### src/rtl/alu_sequencer_if.sv
// Request/response bundle between the issue stage and alu_sequencer.
// Signal names keep the sequencer-side direction suffixes.
interface alu_sequencer_if;
  logic        req_valid_i;
  logic        req_ready_o;
  logic [2:0]  fn3_i;
  logic        alt_i;
  logic        word_i;
  logic [63:0] rs1_i;
  logic [63:0] rs2_i;
  logic        rsp_valid_o;
  logic        rsp_ready_i;
  logic [63:0] rsp_data_o;

  modport master (
    output req_valid_i, fn3_i, alt_i, word_i, rs1_i, rs2_i, rsp_ready_i,
    input  req_ready_o, rsp_valid_o, rsp_data_o
  );

  modport slave (
    input  req_valid_i, fn3_i, alt_i, word_i, rs1_i, rs2_i, rsp_ready_i,
    output req_ready_o, rsp_valid_o, rsp_data_o
  );
endinterface

### src/rtl/alu_sequencer.sv
// Issue-side controller for the shared 64-bit ALU: decodes one RV64I integer op,
// drives the ALU for one pass (two for SRLW/SRAW) and returns the result.
module alu_sequencer (
  input  logic                  clk_i,
  input  logic                  reset_n_i,
  alu_sequencer_if.slave        bus,
  output logic [63:0]           alu_a_o,
  output logic [63:0]           alu_b_o,
  output logic                  alu_cflag_o,
  output logic                  alu_sum_en_o,
  output logic                  alu_and_en_o,
  output logic                  alu_xor_en_o,
  output logic                  alu_invB_en_o,
  output logic                  alu_lsh_en_o,
  output logic                  alu_rsh_en_o,
  output logic                  alu_ltu_en_o,
  output logic                  alu_lts_en_o,
  input  logic [63:0]           alu_out_i,
  input  logic                  alu_cflag_i,
  input  logic                  alu_vflag_i,
  input  logic                  alu_zflag_i
);

  localparam logic [1:0] S_IDLE  = 2'd0;
  localparam logic [1:0] S_EXEC  = 2'd1;
  localparam logic [1:0] S_PASS2 = 2'd2;
  localparam logic [1:0] S_DONE  = 2'd3;

  logic [1:0]  state_q, state_d;
  logic [63:0] rsp_data_q, rsp_data_d;
  logic [2:0]  fn3_q;
  logic        alt_q, word_q;
  logic [63:0] opa_q, rs2_q;
  logic        word_shift;
  logic        unused_zflag;

  assign unused_zflag = alu_zflag_i;
  assign word_shift   = word_q && (fn3_q == 3'b101);

  // Word results take bits 63:32 from bit 31.
  function automatic logic [63:0] sext_word(input logic word, input logic [63:0] r);
    sext_word = word ? {{32{r[31]}}, r[31:0]} : r;
  endfunction

  // SLT/SLTU turn the subtract flags into a 0/1 result; everything else is the ALU output.
  function automatic logic [63:0] exec_result(input logic [2:0] fn3, input logic [63:0] out,
                                              input logic cflag, input logic vflag);
    case (fn3)
      3'b010:  exec_result = {63'b0, out[63] ^ vflag};
      3'b011:  exec_result = {63'b0, ~cflag};
      default: exec_result = out;
    endcase
  endfunction

  always_comb begin
    alu_a_o       = '0;
    alu_b_o       = '0;
    alu_cflag_o   = 1'b0;
    alu_sum_en_o  = 1'b0;
    alu_and_en_o  = 1'b0;
    alu_xor_en_o  = 1'b0;
    alu_invB_en_o = 1'b0;
    alu_lsh_en_o  = 1'b0;
    alu_rsh_en_o  = 1'b0;
    case (state_q)
      S_EXEC: begin
        alu_a_o = opa_q;
        alu_b_o = rs2_q;
        case (fn3_q)
          3'b000: begin
            alu_sum_en_o  = 1'b1;
            alu_invB_en_o = alt_q;
            alu_cflag_o   = alt_q;
          end
          3'b001: begin
            alu_lsh_en_o = 1'b1;
            alu_b_o      = word_q ? {59'b0, rs2_q[4:0]} : {58'b0, rs2_q[5:0]};
          end
          3'b010, 3'b011: begin
            alu_sum_en_o  = 1'b1;
            alu_invB_en_o = 1'b1;
            alu_cflag_o   = 1'b1;
          end
          3'b100: alu_xor_en_o = 1'b1;
          3'b101: begin
            // Word right shifts first park the low word in bits 63:32.
            if (word_q) begin
              alu_lsh_en_o = 1'b1;
              alu_b_o      = 64'd32;
            end else begin
              alu_rsh_en_o = 1'b1;
              alu_b_o      = {58'b0, rs2_q[5:0]};
              alu_cflag_o  = alt_q;
            end
          end
          3'b110: begin
            alu_and_en_o = 1'b1;
            alu_xor_en_o = 1'b1;
          end
          default: alu_and_en_o = 1'b1;
        endcase
      end
      S_PASS2: begin
        alu_a_o      = opa_q;
        alu_rsh_en_o = 1'b1;
        alu_b_o      = 64'd32 + {59'b0, rs2_q[4:0]};
        alu_cflag_o  = alt_q;
      end
      default: ;
    endcase
  end

  assign alu_ltu_en_o    = 1'b0;
  assign alu_lts_en_o    = 1'b0;
  assign bus.req_ready_o = (state_q == S_IDLE);
  assign bus.rsp_valid_o = (state_q == S_DONE);
  assign bus.rsp_data_o  = rsp_data_q;

  always_comb begin
    state_d    = state_q;
    rsp_data_d = rsp_data_q;
    case (state_q)
      S_IDLE: if (bus.req_valid_i) state_d = S_EXEC;
      S_EXEC: begin
        if (word_shift) begin
          state_d = S_PASS2;
        end else begin
          rsp_data_d = sext_word(word_q, exec_result(fn3_q, alu_out_i, alu_cflag_i, alu_vflag_i));
          state_d    = S_DONE;
        end
      end
      S_PASS2: begin
        rsp_data_d = sext_word(1'b1, alu_out_i);
        state_d    = S_DONE;
      end
      default: if (bus.rsp_ready_i) state_d = S_IDLE;
    endcase
  end

  always_ff @(posedge clk_i or negedge reset_n_i) begin
    if (!reset_n_i) begin
      state_q    <= S_IDLE;
      rsp_data_q <= '0;
    end else begin
      state_q    <= state_d;
      rsp_data_q <= rsp_data_d;
    end
  end

  // Operand capture: only in IDLE, so later changes on the request bus are ignored.
  always_ff @(posedge clk_i) begin
    if (state_q == S_IDLE && bus.req_valid_i) begin
      fn3_q  <= bus.fn3_i;
      alt_q  <= bus.alt_i;
      word_q <= bus.word_i;
      opa_q  <= bus.rs1_i;
      rs2_q  <= bus.rs2_i;
    end else if (state_q == S_EXEC && word_shift) begin
      opa_q <= alu_out_i;
    end
  end

endmodule

### src/flat_wrapper.sv
// flat-port wrapper written by rule: the top's interface ports become plain ports
module alu_sequencer_flat 
  (clk_i, reset_n_i, alu_a_o, alu_b_o, alu_cflag_o, alu_sum_en_o, alu_and_en_o, alu_xor_en_o, alu_invB_en_o, alu_lsh_en_o, alu_rsh_en_o, alu_ltu_en_o, alu_lts_en_o, alu_out_i, alu_cflag_i, alu_vflag_i, alu_zflag_i, bus_req_valid_i, bus_fn3_i, bus_alt_i, bus_word_i, bus_rs1_i, bus_rs2_i, bus_rsp_ready_i, bus_req_ready_o, bus_rsp_valid_o, bus_rsp_data_o);
  alu_sequencer_if bus_i ();
  input  logic clk_i;
  input  logic reset_n_i;
  output logic [63:0] alu_a_o;
  output logic [63:0] alu_b_o;
  output logic alu_cflag_o;
  output logic alu_sum_en_o;
  output logic alu_and_en_o;
  output logic alu_xor_en_o;
  output logic alu_invB_en_o;
  output logic alu_lsh_en_o;
  output logic alu_rsh_en_o;
  output logic alu_ltu_en_o;
  output logic alu_lts_en_o;
  input  logic [63:0] alu_out_i;
  input  logic alu_cflag_i;
  input  logic alu_vflag_i;
  input  logic alu_zflag_i;
  input wire logic [$bits(bus_i.req_valid_i)-1:0] bus_req_valid_i;
  input wire logic [$bits(bus_i.fn3_i)-1:0] bus_fn3_i;
  input wire logic [$bits(bus_i.alt_i)-1:0] bus_alt_i;
  input wire logic [$bits(bus_i.word_i)-1:0] bus_word_i;
  input wire logic [$bits(bus_i.rs1_i)-1:0] bus_rs1_i;
  input wire logic [$bits(bus_i.rs2_i)-1:0] bus_rs2_i;
  input wire logic [$bits(bus_i.rsp_ready_i)-1:0] bus_rsp_ready_i;
  output wire logic [$bits(bus_i.req_ready_o)-1:0] bus_req_ready_o;
  output wire logic [$bits(bus_i.rsp_valid_o)-1:0] bus_rsp_valid_o;
  output wire logic [$bits(bus_i.rsp_data_o)-1:0] bus_rsp_data_o;
  assign bus_i.req_valid_i = bus_req_valid_i;
  assign bus_i.fn3_i = bus_fn3_i;
  assign bus_i.alt_i = bus_alt_i;
  assign bus_i.word_i = bus_word_i;
  assign bus_i.rs1_i = bus_rs1_i;
  assign bus_i.rs2_i = bus_rs2_i;
  assign bus_i.rsp_ready_i = bus_rsp_ready_i;
  assign bus_req_ready_o = bus_i.req_ready_o;
  assign bus_rsp_valid_o = bus_i.rsp_valid_o;
  assign bus_rsp_data_o = bus_i.rsp_data_o;
  alu_sequencer u_core (.clk_i(clk_i), .reset_n_i(reset_n_i), .bus(bus_i), .alu_a_o(alu_a_o), .alu_b_o(alu_b_o), .alu_cflag_o(alu_cflag_o), .alu_sum_en_o(alu_sum_en_o), .alu_and_en_o(alu_and_en_o), .alu_xor_en_o(alu_xor_en_o), .alu_invB_en_o(alu_invB_en_o), .alu_lsh_en_o(alu_lsh_en_o), .alu_rsh_en_o(alu_rsh_en_o), .alu_ltu_en_o(alu_ltu_en_o), .alu_lts_en_o(alu_lts_en_o), .alu_out_i(alu_out_i), .alu_cflag_i(alu_cflag_i), .alu_vflag_i(alu_vflag_i), .alu_zflag_i(alu_zflag_i));
endmodule
### config.mk
export PLATFORM = asap7
export DESIGN_NAME = alu_sequencer_flat
export DESIGN_NICKNAME = d
export VERILOG_FILES = /design/src/rtl/alu_sequencer_if.sv /design/src/rtl/alu_sequencer.sv /design/src/flat_wrapper.sv
export SDC_FILE = /design/constraint.sdc
export NUM_CORES = 1
export LEC_CHECK = 0
export ABC_CLOCK_PERIOD_IN_PS = 240
export BUFFER_PORTS_ARGS = -buffer_cell BUFx2_ASAP7_75t_R
export CAP_MARGIN = 20
export CORE_MARGIN = 2
export CORE_UTILIZATION = 35
export CORNER = BC
export CTS_CLUSTER_DIAMETER = 10
export DETAILED_ROUTE_END_ITERATION = 8
export PLACE_DENSITY = 0.58
export SETUP_SLACK_MARGIN = 10.0
export SKIP_CTS_REPAIR_TIMING = 1
export SYNTH_ARGS = -nofsm -noshare
export SYNTH_HDL_FRONTEND = slang
export SYNTH_SLANG_ARGS = --single-unit
### constraint.sdc
# times in ps, capacitances in fF
create_clock -name clk_i -period 240 [get_ports clk_i]
set_clock_uncertainty 20 [all_clocks]
set_input_delay 12 -clock clk_i [delete_from_list [all_inputs] [get_ports clk_i]]
set_output_delay 12 -clock clk_i [all_outputs]
set_load 5 [all_outputs]
Yosys cells after proc, flatten, opt, wreduce, memory -nomap -nowiden
Index checks and enable logic that the tools add are counted.

word-level totals
  register bits = 199
  input port bits = 204
  output and inout bits = 203
  logic and storage cells = 68

cells by class
  bitwise operators = 2
  reduce and logical (&&, ||, !) cells = 15
  equality and inequality tests = 11
  mux-type cells = 32
  $add $sub $neg = 1

operators with widths
  cell                   number
  $pmux W64 S2           4
  $mux W64               5
  $mux W1                13
  $mux W6                2
  $eq A3 B3 Y1 const B   3
  $pmux W1 S2            4
  $add A6 B5 Y7 const A  1
  $eq A3 B2 Y1 const B   2
  $pmux W2 S3            1
  $reduce_or A2 Y1       3
  $reduce_or A6 Y1       1
  $eq A2 B2 Y1 const B   2
  $mux W2                2
  $ne A2 B2 Y1 const B   2
  $reduce_and A2 Y1      2
  $reduce_bool A2 Y1     2
  $reduce_bool A4 Y1     1
  $eq A3 B1 Y1 const B   1
  $logic_and A1 B1 Y1    3
  $logic_not A3 Y1       1
  $pmux W1 S3            1
  $reduce_or A3 Y1       1
  $eq A2 B1 Y1 const B   1
  $logic_not A2 Y1       1
  other kinds (2)        2

Longest topological paths before layout
Gate-level depths: netlist of the first run.

  depth in word-level cells = 5
  gate-level depth with buffers = 8
  depth with buffers taken out = 5

Worst setup path after synthesis of the first run
No wires, ideal clock.

  path kind = register to register
  from = register u_core.fn3_q[1]
  to = register u_core.rsp_data_q[55] (netlist: u_core.bus.rsp_data_o[55])
  buffers on the path = 1
  data required time = 204.9 ps
  setup time = 15.1 ps
  period minus slack after synthesis = 219.7 ps
  path slack = 20.3 ps
  arrival = 184.6 ps
  cell stages (with the launch flop) = 7
  cells stage by stage = DFFHQNx1 INVx4 OR4x2 AO21x2 BUFx6f OA211x2 AOI21x1

between the ends
  word-level cells in the longest chain between the ends = 5
  elaborated cells on any way between the ends = 10
  classes of those cells = eq/ne: 4; mux: 4; reduce/logical: 2

ends and longest elaborated chain
  item                    line                  RTL
  from (decl)             alu_sequencer.sv:31   logic [2:0] fn3_q;
  from (signal assigned)  alu_sequencer.sv:153  fn3_q <= bus.fn3_i;
  $eq A3 B2 Y1            alu_sequencer.sv:48   case (fn3)
  $pmux W64 S2            alu_sequencer.sv:48
  $mux W64                alu_sequencer.sv:42   sext_word = word ? {{32{r[31]}}, r[31:0]} : r;
  $mux W64                alu_sequencer.sv:125  if (word_shift) begin
  $pmux W64 S2            alu_sequencer.sv:122  case (state_q)
  to (signal assigned)    alu_sequencer.sv:146  rsp_data_q <= rsp_data_d;
  to (decl)               alu_sequencer.sv:30   logic [63:0] rsp_data_q, rsp_data_d;

Several ways; a longest one is shown, not always the timed one. The select of a mux whose other input is x is not followed.
A chain may end at the register's enable or synchronous reset.

Final worst setup path of the first run
  from = register u_core.state_q[0]
  to = output port alu_cflag_o

between the ends
  word-level cells in the longest chain between the ends = 2
  elaborated cells on any way between the ends = 3
  classes of those cells = eq/ne: 2; mux: 1

ends and longest elaborated chain
  item                                                 line                  RTL
  from (decl)                                          alu_sequencer.sv:29   logic [1:0] state_q, state_d;
  from (signal assigned)                               alu_sequencer.sv:145  state_q <= state_d;
  $eq A2 B2 Y1 / $eq A2 B1 Y1 (equally long branches)  alu_sequencer.sv:65   case (state_q)
  $pmux W1 S2 (*)                                      alu_sequencer.sv:65
  to (decl)                                            flat_wrapper.sv:9     output logic alu_cflag_o;

Every way passes the cells marked *; elsewhere a longest branch is shown, timed or not.

==> results of run 1 <==
final cells by class:
type | instances | area, sq um
fillers | 1830 | 158
clock buffers | 25 | 5.37
well taps | 142 | 4.14
clock inverters | 7 | 0.612
multi-input cells | 594 | 63.8
inverters | 73 | 3.28
repair buffers | 810 | 70.8
flip-flops and latches | 199 | 63.8
tie cells | 68 | 2.97
sequential cells by signal (all words and copies together), names as in the netlist:
name                   flops
u_core.bus.rsp_data_o     64
u_core.opa_q              64
u_core.rs2_q              64
u_core.fn3_q               3
u_core.state_q             2
u_core.alt_q               1
u_core.word_q              1
kinds of logic after synthesis:
family	count (synthesis)	share of synthesized area, %
compound gates	290	24.6
xor+xnor	1	0.120
other cells	2	0.0655
buf+inv	153	7.44
simple gates	302	20.0
flops	199	47.8
path summary, 6_finish.rpt:
check                      slack (ps)                   endpoint         startpoint
min in group asynchronous          14  u_core.bus.rsp_data_o[47]          reset_n_i
min reg2reg                        18           u_core.opa_q[55]   u_core.opa_q[55]
max in group asynchronous         134   u_core.bus.rsp_data_o[2]          reset_n_i
max reg2reg                         2  u_core.bus.rsp_data_o[25]  u_core.state_q[0]
min                               -60           u_core.opa_q[16]      bus_rs1_i[16]
max                               -42                alu_cflag_o  u_core.state_q[0]
per-layer routing:
layer / track usage (%) / routed length (microns) / up-vias / share of wire (%)
M6: 0 / 0 / 0 / 0
M1: - / - / 4745 / -
M7: 0 / 0 / - / 0
M4: 7.33 / 690 / 216 / 14
M3: 14.6 / 2120 / 944 / 44
M5: 4.44 / 299 / 0 / 6.2
M2: 18.8 / 1730 / 6627 / 36
synth_stat cells (all sizes together):
library cell	n
AND2	11
AND3	34
AO21	104
AO211	1
AO221	53
AOI21	81
AOI22	2
BUF	80
DFFASRHQN	66
DFFHQN	133
INV	73
NAND2	7
NOR2	245
OA21	2
OA211	32
OAI21	3
OAI22	12
OR2	2
OR3	1
OR4	2
TIEHI	1
TIELO	1
XNOR2	1
report_power, final:
part	internal, mW	switching (mW)	total, mW
registers	2.41	0.600	3.01
clock network	0.650	0.490	1.14
logic	2.84	3.09	5.93
metrics by stage:
step / cells / utilization, % / setup TNS, ps / total power, mW / setup WS, ps
2_1_floorplan: 1013 / - / 0 / 6.40 / 20.3
3_3_place_gp: 1513 / 45.1 / 0 / 7.50 / 7.03
3_5_place_dp: 1513 / 45.1 / 0 / 7.52 / 4.09
4_1_cts: 1545 / 46.7 / -6566 / 8.65 / -57.7
5_1_grt: 1918 / 57.6 / -5831 / 10.4 / -52.9
6_report: 1918 / 57.6 / -4231 / 10.1 / -42.0
cell usage in the layout (no fill, tap or decap), types with 3 or more instances in the layout:
| cell type | instances |
|---|---|
| BUFx2 | 593 |
| NOR2x1 | 179 |
| DFFHQNx1 | 133 |
| BUFx3 | 105 |
| AO21x1 | 103 |
| BUFx6f | 95 |
| AOI21x1 | 81 |
| INVx1 | 69 |
| NOR2x2 | 66 |
| DFFASRHQNx1 | 66 |
| TIEHIx1 | 66 |
| AO221x1 | 53 |
| AND3x1 | 32 |
| OA211x2 | 32 |
| BUFx10 | 19 |
| OAI22x1 | 12 |
| BUFx12f | 12 |
| AND2x2 | 9 |
| NAND2x1 | 6 |
| BUFx12 | 4 |
| INVx3 | 4 |
| INVx2 | 3 |
| OAI21x1 | 3 |
| BUFx24 | 3 |
==> results.json, run 1 <==
{
  "status": "finished, violations left",
  "failed_checks": "negative hold slack, negative setup slack",
  "antenna_cells": 0,
  "dieWidth_microns": 23.5,
  "critPathRequiredTime_ps": 208,
  "slew_headroom_pct": 57.9,
  "rsz0062_at_grt": "yes",
  "period_needed_ps": 282,
  "cts_tree": "built",
  "hold_viol": 193,
  "synth.top_cell.area_share_pct": 29.0,
  "clk_latency_ps": 65,
  "postRouteAntennaNets": 0,
  "cts_made_buffers": 17,
  "wl_per_cell_microns": 2.52,
  "cpMostUsedCell": "BUFx3",
  "cp_cell_sequence": "BUFx3 > OR4x2 > OR3x1 > AO21x1 > AOI22x1 > BUFx3",
  "powerDensity_nw_per_um2": 46900,
  "worst_slack_ps": -42.0,
  "ios": 407,
  "clock.fmax_mhz": 3550,
  "grt_pass1_wl_microns": 6160,
  "htreeDepth": 4,
  "crit_buf_inv": 2,
  "path_depth": 6,
  "seq_area_frac_synth_pct": 47.8,
  "start_util_pct": 35.8,
  "grt.overflow.total": 0,
  "place_congestion": 0.573,
  "root_buffer": "BUFx4",
  "path_max_fanout": 5,
  "first_iter_violations": 353,
  "criticalPathCategory": "reg2out",
  "area_delta_synth_final_pct": 60.8,
  "ys_seq_elements": 199,
  "slowest_delay_ps": 56,
  "min_path_type": "in2reg",
  "peakVddDrop_v": 0.00938,
  "drv_cap": 0,
  "drc": 0,
  "cts_sinks": 199,
  "hold-path-cell-count": 2,
  "cpMaxStageDelayCell": "DFFASRHQNx1",
  "worstMarginPinSlew_ps": 135,
  "hold_ws_ps": -59.5,
  "crit_arrival_ps": 250,
  "core_area_sq_um": 373,
  "dpl_cell_area_sq_um": 168,
  "p_leak_nw": 126,
  "avgSynthCellArea_sq_um": 0.141,
  "yosysWarnings": 1,
  "drive_gt1_share_pct": 54.5,
  "clkTransAtPathRegs_ps": 17,
  "portBuffers": 403,
  "vias_per_cell": 6.53,
  "r2r_cells": 8,
  "setup_viol": 135,
  "grt_max_degree": 105,
  "critPathTopFamily": "simple AND/OR/NAND/NOR gates",
  "slew_violations": 0,
  "nets": 1967,
  "syn_inst": 947,
  "drt-pass1-iter-count": 4,
  "vias": 12532,
  "drt_wl_total_microns": 4840,
  "hpwl_microns": 3300,
  "critPathCaptureType": "output pin",
  "clk_path_buf_depth": 2,
  "start_kind": "flip-flop",
  "fin_crit_sh_pct": 118,
  "yosys-top-cells-area": "DFFHQNx1, DFFASRHQNx1, NOR2x1",
  "track_usage_pct": 9.02,
  "die_area_sq_um": 554,
  "syn_area_sq_um": 134,
  "postLayoutCellArea_sq_um": 215,
  "num_rows": 71,
  "synth.distinct_cells": 32,
  "fp.dieH_microns": 23.5,
  "grt_pass1_vias": 9691,
  "yosysTopAreaCell": "DFFHQNx1"
}
(Power assumes the default switching activity.)
==> inputs of run 2 (changes only) <==
Settings changed: ABC_AREA set to 1, PLACE_DENSITY 0.58 to 0.56.
==> run 2 against run 1 <==
The run still ends with negative hold slack, negative setup slack unresolved. Register-to-register slack worse by 4 ps. Cell area up 16%. Flip-flop and latch count unchanged. Clock-buffer cell count down 5. Setup slack better by 3.7 ps. Worst hold slack better by 6.5 ps. Cell count up 28%. Area after synthesis up 22%. Die area up 18%. Synthesized cell count up 47%. Largest cell class is now multi-input gates.
==> results.json, run 2 <==
{
  "status": "finished, violations left",
  "failed_checks": "negative hold slack, negative setup slack",
  "drt-pass1-iter-count": 4,
  "area_delta_synth_final_pct": 52.5,
  "portBuffers": 403,
  "regArea_sq_um": 63.8,
  "critPathCaptureType": "output pin",
  "hold_ws_ps": -53.0,
  "clock.fmax_mhz": 3590,
  "ios": 407,
  "wl_per_cell_microns": 2.20,
  "worst_slack_ps": -38.3,
  "crit_arrival_ps": 246,
  "hpwl_microns": 3800,
  "vias": 15105,
  "grt_max_degree": 59,
  "min_path_type": "in2reg",
  "fin_crit_sh_pct": 116,
  "root_buffer": "BUFx8",
  "final_cell_mix": "BUFx2, INVx1, NAND2x1",
  "yosysTopAreaCell": "DFFHQNx1",
  "first_iter_violations": 226,
  "slew_headroom_pct": 56.1,
  "critPathRequiredTime_ps": 208,
  "synth_common_cells": "INVx1, NAND2x1, OAI21x1, DFFHQNx1, NOR2x1",
  "num_rows": 79,
  "yosysWarnings": 1,
  "hold_viol": 196,
  "cts_made_buffers": 17,
  "antenna_cells": 0,
  "rsz0062_at_grt": "yes",
  "fin_util_pct": 54.2,
  "synth_flop_cell": "DFFHQNx1",
  "seq_area_frac_synth_pct": 39.2,
  "dieWidth_microns": 25.6,
  "place_congestion": 0.562,
  "drv_cap": 0,
  "vias_per_cell": 6.15,
  "synth.distinct_cells": 25,
  "start_util_pct": 35.5,
  "worstReg2RegEnd": "u_core.opa_q[17]",
  "setup_viol": 141,
  "period_needed_ps": 278,
  "worstMarginPinSlew_ps": 141,
  "htreeDepth": 4,
  "synth.top_cell.area_share_pct": 23.8,
  "multiInputGateArea_sq_um": 80.6,
  "postRouteAntennaNets": 0,
  "crit_path_start": "u_core.state_q[1]",
  "path_max_fanout": 40,
  "start_kind": "flip-flop",
  "cts_tree": "built",
  "synthArstFlopShare_pct": 33.2,
  "die_area_sq_um": 654,
  "nets": 2491,
  "setup_tns_ps": -3191,
  "clk_latency_ps": 64,
  "clkTransAtPathRegs_ps": 12,
  "r2r_slack_ps": -2,
  "synth_most_common_cell": "INVx1",
  "drive_gt1_share_pct": 49.7,
  "final_common_cell": "BUFx2",
  "endpoint": "alu_a_o[3]",
  "grt_pass1_vias": 11844,
  "drc": 0,
  "ys_seq_elements": 199,
  "syn_inst": 1390,
  "r2r_cells": 7,
  "power_mw": 11.2,
  "clk_path_buf_depth": 2,
  "drt_wl_total_microns": 5410,
  "cts_sinks": 199,
  "grt.overflow.total": 0,
  "timing.rr.start": "u_core.state_q[1]",
  "avgSynthCellArea_sq_um": 0.117,
  "fp.dieH_microns": 25.6,
  "grt_pass1_wl_microns": 7190,
  "core_area_sq_um": 458,
  "peakVddDrop_v": 0.0164,
  "yosys-top-cells-area": "DFFHQNx1, DFFASRHQNx1, OAI21x1",
  "track_usage_pct": 9.03,
  "criticalPathCategory": "reg2out",
  "syn_area_sq_um": 163,
  "p_leak_nw": 150,
  "fillers": 2441,
  "slew_violations": 0,
  "powerDensity_nw_per_um2": 45200
}
-- run 2: cell types whose count changed after synthesis, sizes merged, moves of 19 or more --
cell,previous run,this run
AND2,11,94
AND3,34,59
AO21,104,77
AO221,53,0
AOI21,81,8
BUF,80,99
INV,73,265
NAND2,7,193
NOR2,245,119
OA21,2,85
OA211,32,1
OAI21,3,182
-- run 2: stage by stage --
stage / instance area, sq um / cells / setup slack (ps)
2_1_floorplan: 166 / 1456 / 25.0
3_3_place_gp: 200 / 1979 / 5.21
3_5_place_dp: 200 / 1979 / 3.39
4_1_cts: 208 / 2011 / -62.9
5_1_grt: 248 / 2458 / -45.9
6_report: 248 / 2458 / -38.3
-- run 2: critical path: stages, from the launching register on --
cell and delay (ps):
DFFASRHQNx1 53, BUFx3 20, XOR2x2 27, BUFx12f 18, AND2x4 27, BUFx2 19
-- run 2: how the worst min path moves through the flow --
| stage | startpoint | endpoint | slack (ps) | depth (start not counted) |
|---|---|---|---|---|
| floorplan | reset_n_i | u_core.bus.rsp_data_o[0] | -25 | 0 |
| global placement | reset_n_i | u_core.bus.rsp_data_o[16] | 2 | 1 |
| detailed placement | reset_n_i | u_core.bus.rsp_data_o[16] | 3 | 1 |
| CTS | reset_n_i | u_core.bus.rsp_data_o[16] | -68 | 1 |
| global route | bus_rs1_i[60] | u_core.opa_q[60] | -55 | 5 |
| finish | bus_rs1_i[60] | u_core.opa_q[60] | -53 | 5 |
-- run 2: report_power, final --
part	switching, mW	leakage, nW	internal [mW]
combinational	4.04	114	3.15
clock	0.596	7.53	0.818
sequential	0.287	28.2	2.33
total	4.92	150	6.29
-- run 2: logic make-up after synthesis --
| family | count (synthesis) | synth area share (%) |
|---|---|---|
| compound gates | 354 | 23.3 |
| xor+xnor | 2 | 0.197 |
| buf+inv | 364 | 11.8 |
| flops | 199 | 39.2 |
| other cells | 2 | 0.0537 |
| simple gates | 469 | 25.5 |
-- run 2: metal layers --
layer	global-route usage (%)	up-vias	wire length, microns
M7	0	-	0
M3	15.4	935	2420
M2	18.7	7968	1920
M1	-	5960	-
M4	7.24	238	773
M6	0	0	0
M5	3.78	4	290
-- run 2: layout make-up --
| type | count | share of cell area (%) |
|---|---|---|
| Sequential cell | 199 | 25.7 |
| Clock inverter | 12 | 0.757 |
| Timing Repair Buffer | 911 | 30.7 |
| Tap cell | 158 | 1.86 |
| Clock buffer | 20 | 2.58 |
| Inverter | 265 | 4.71 |
| Multi-Input combinational cell | 825 | 32.5 |
| Tie cell | 68 | 1.20 |
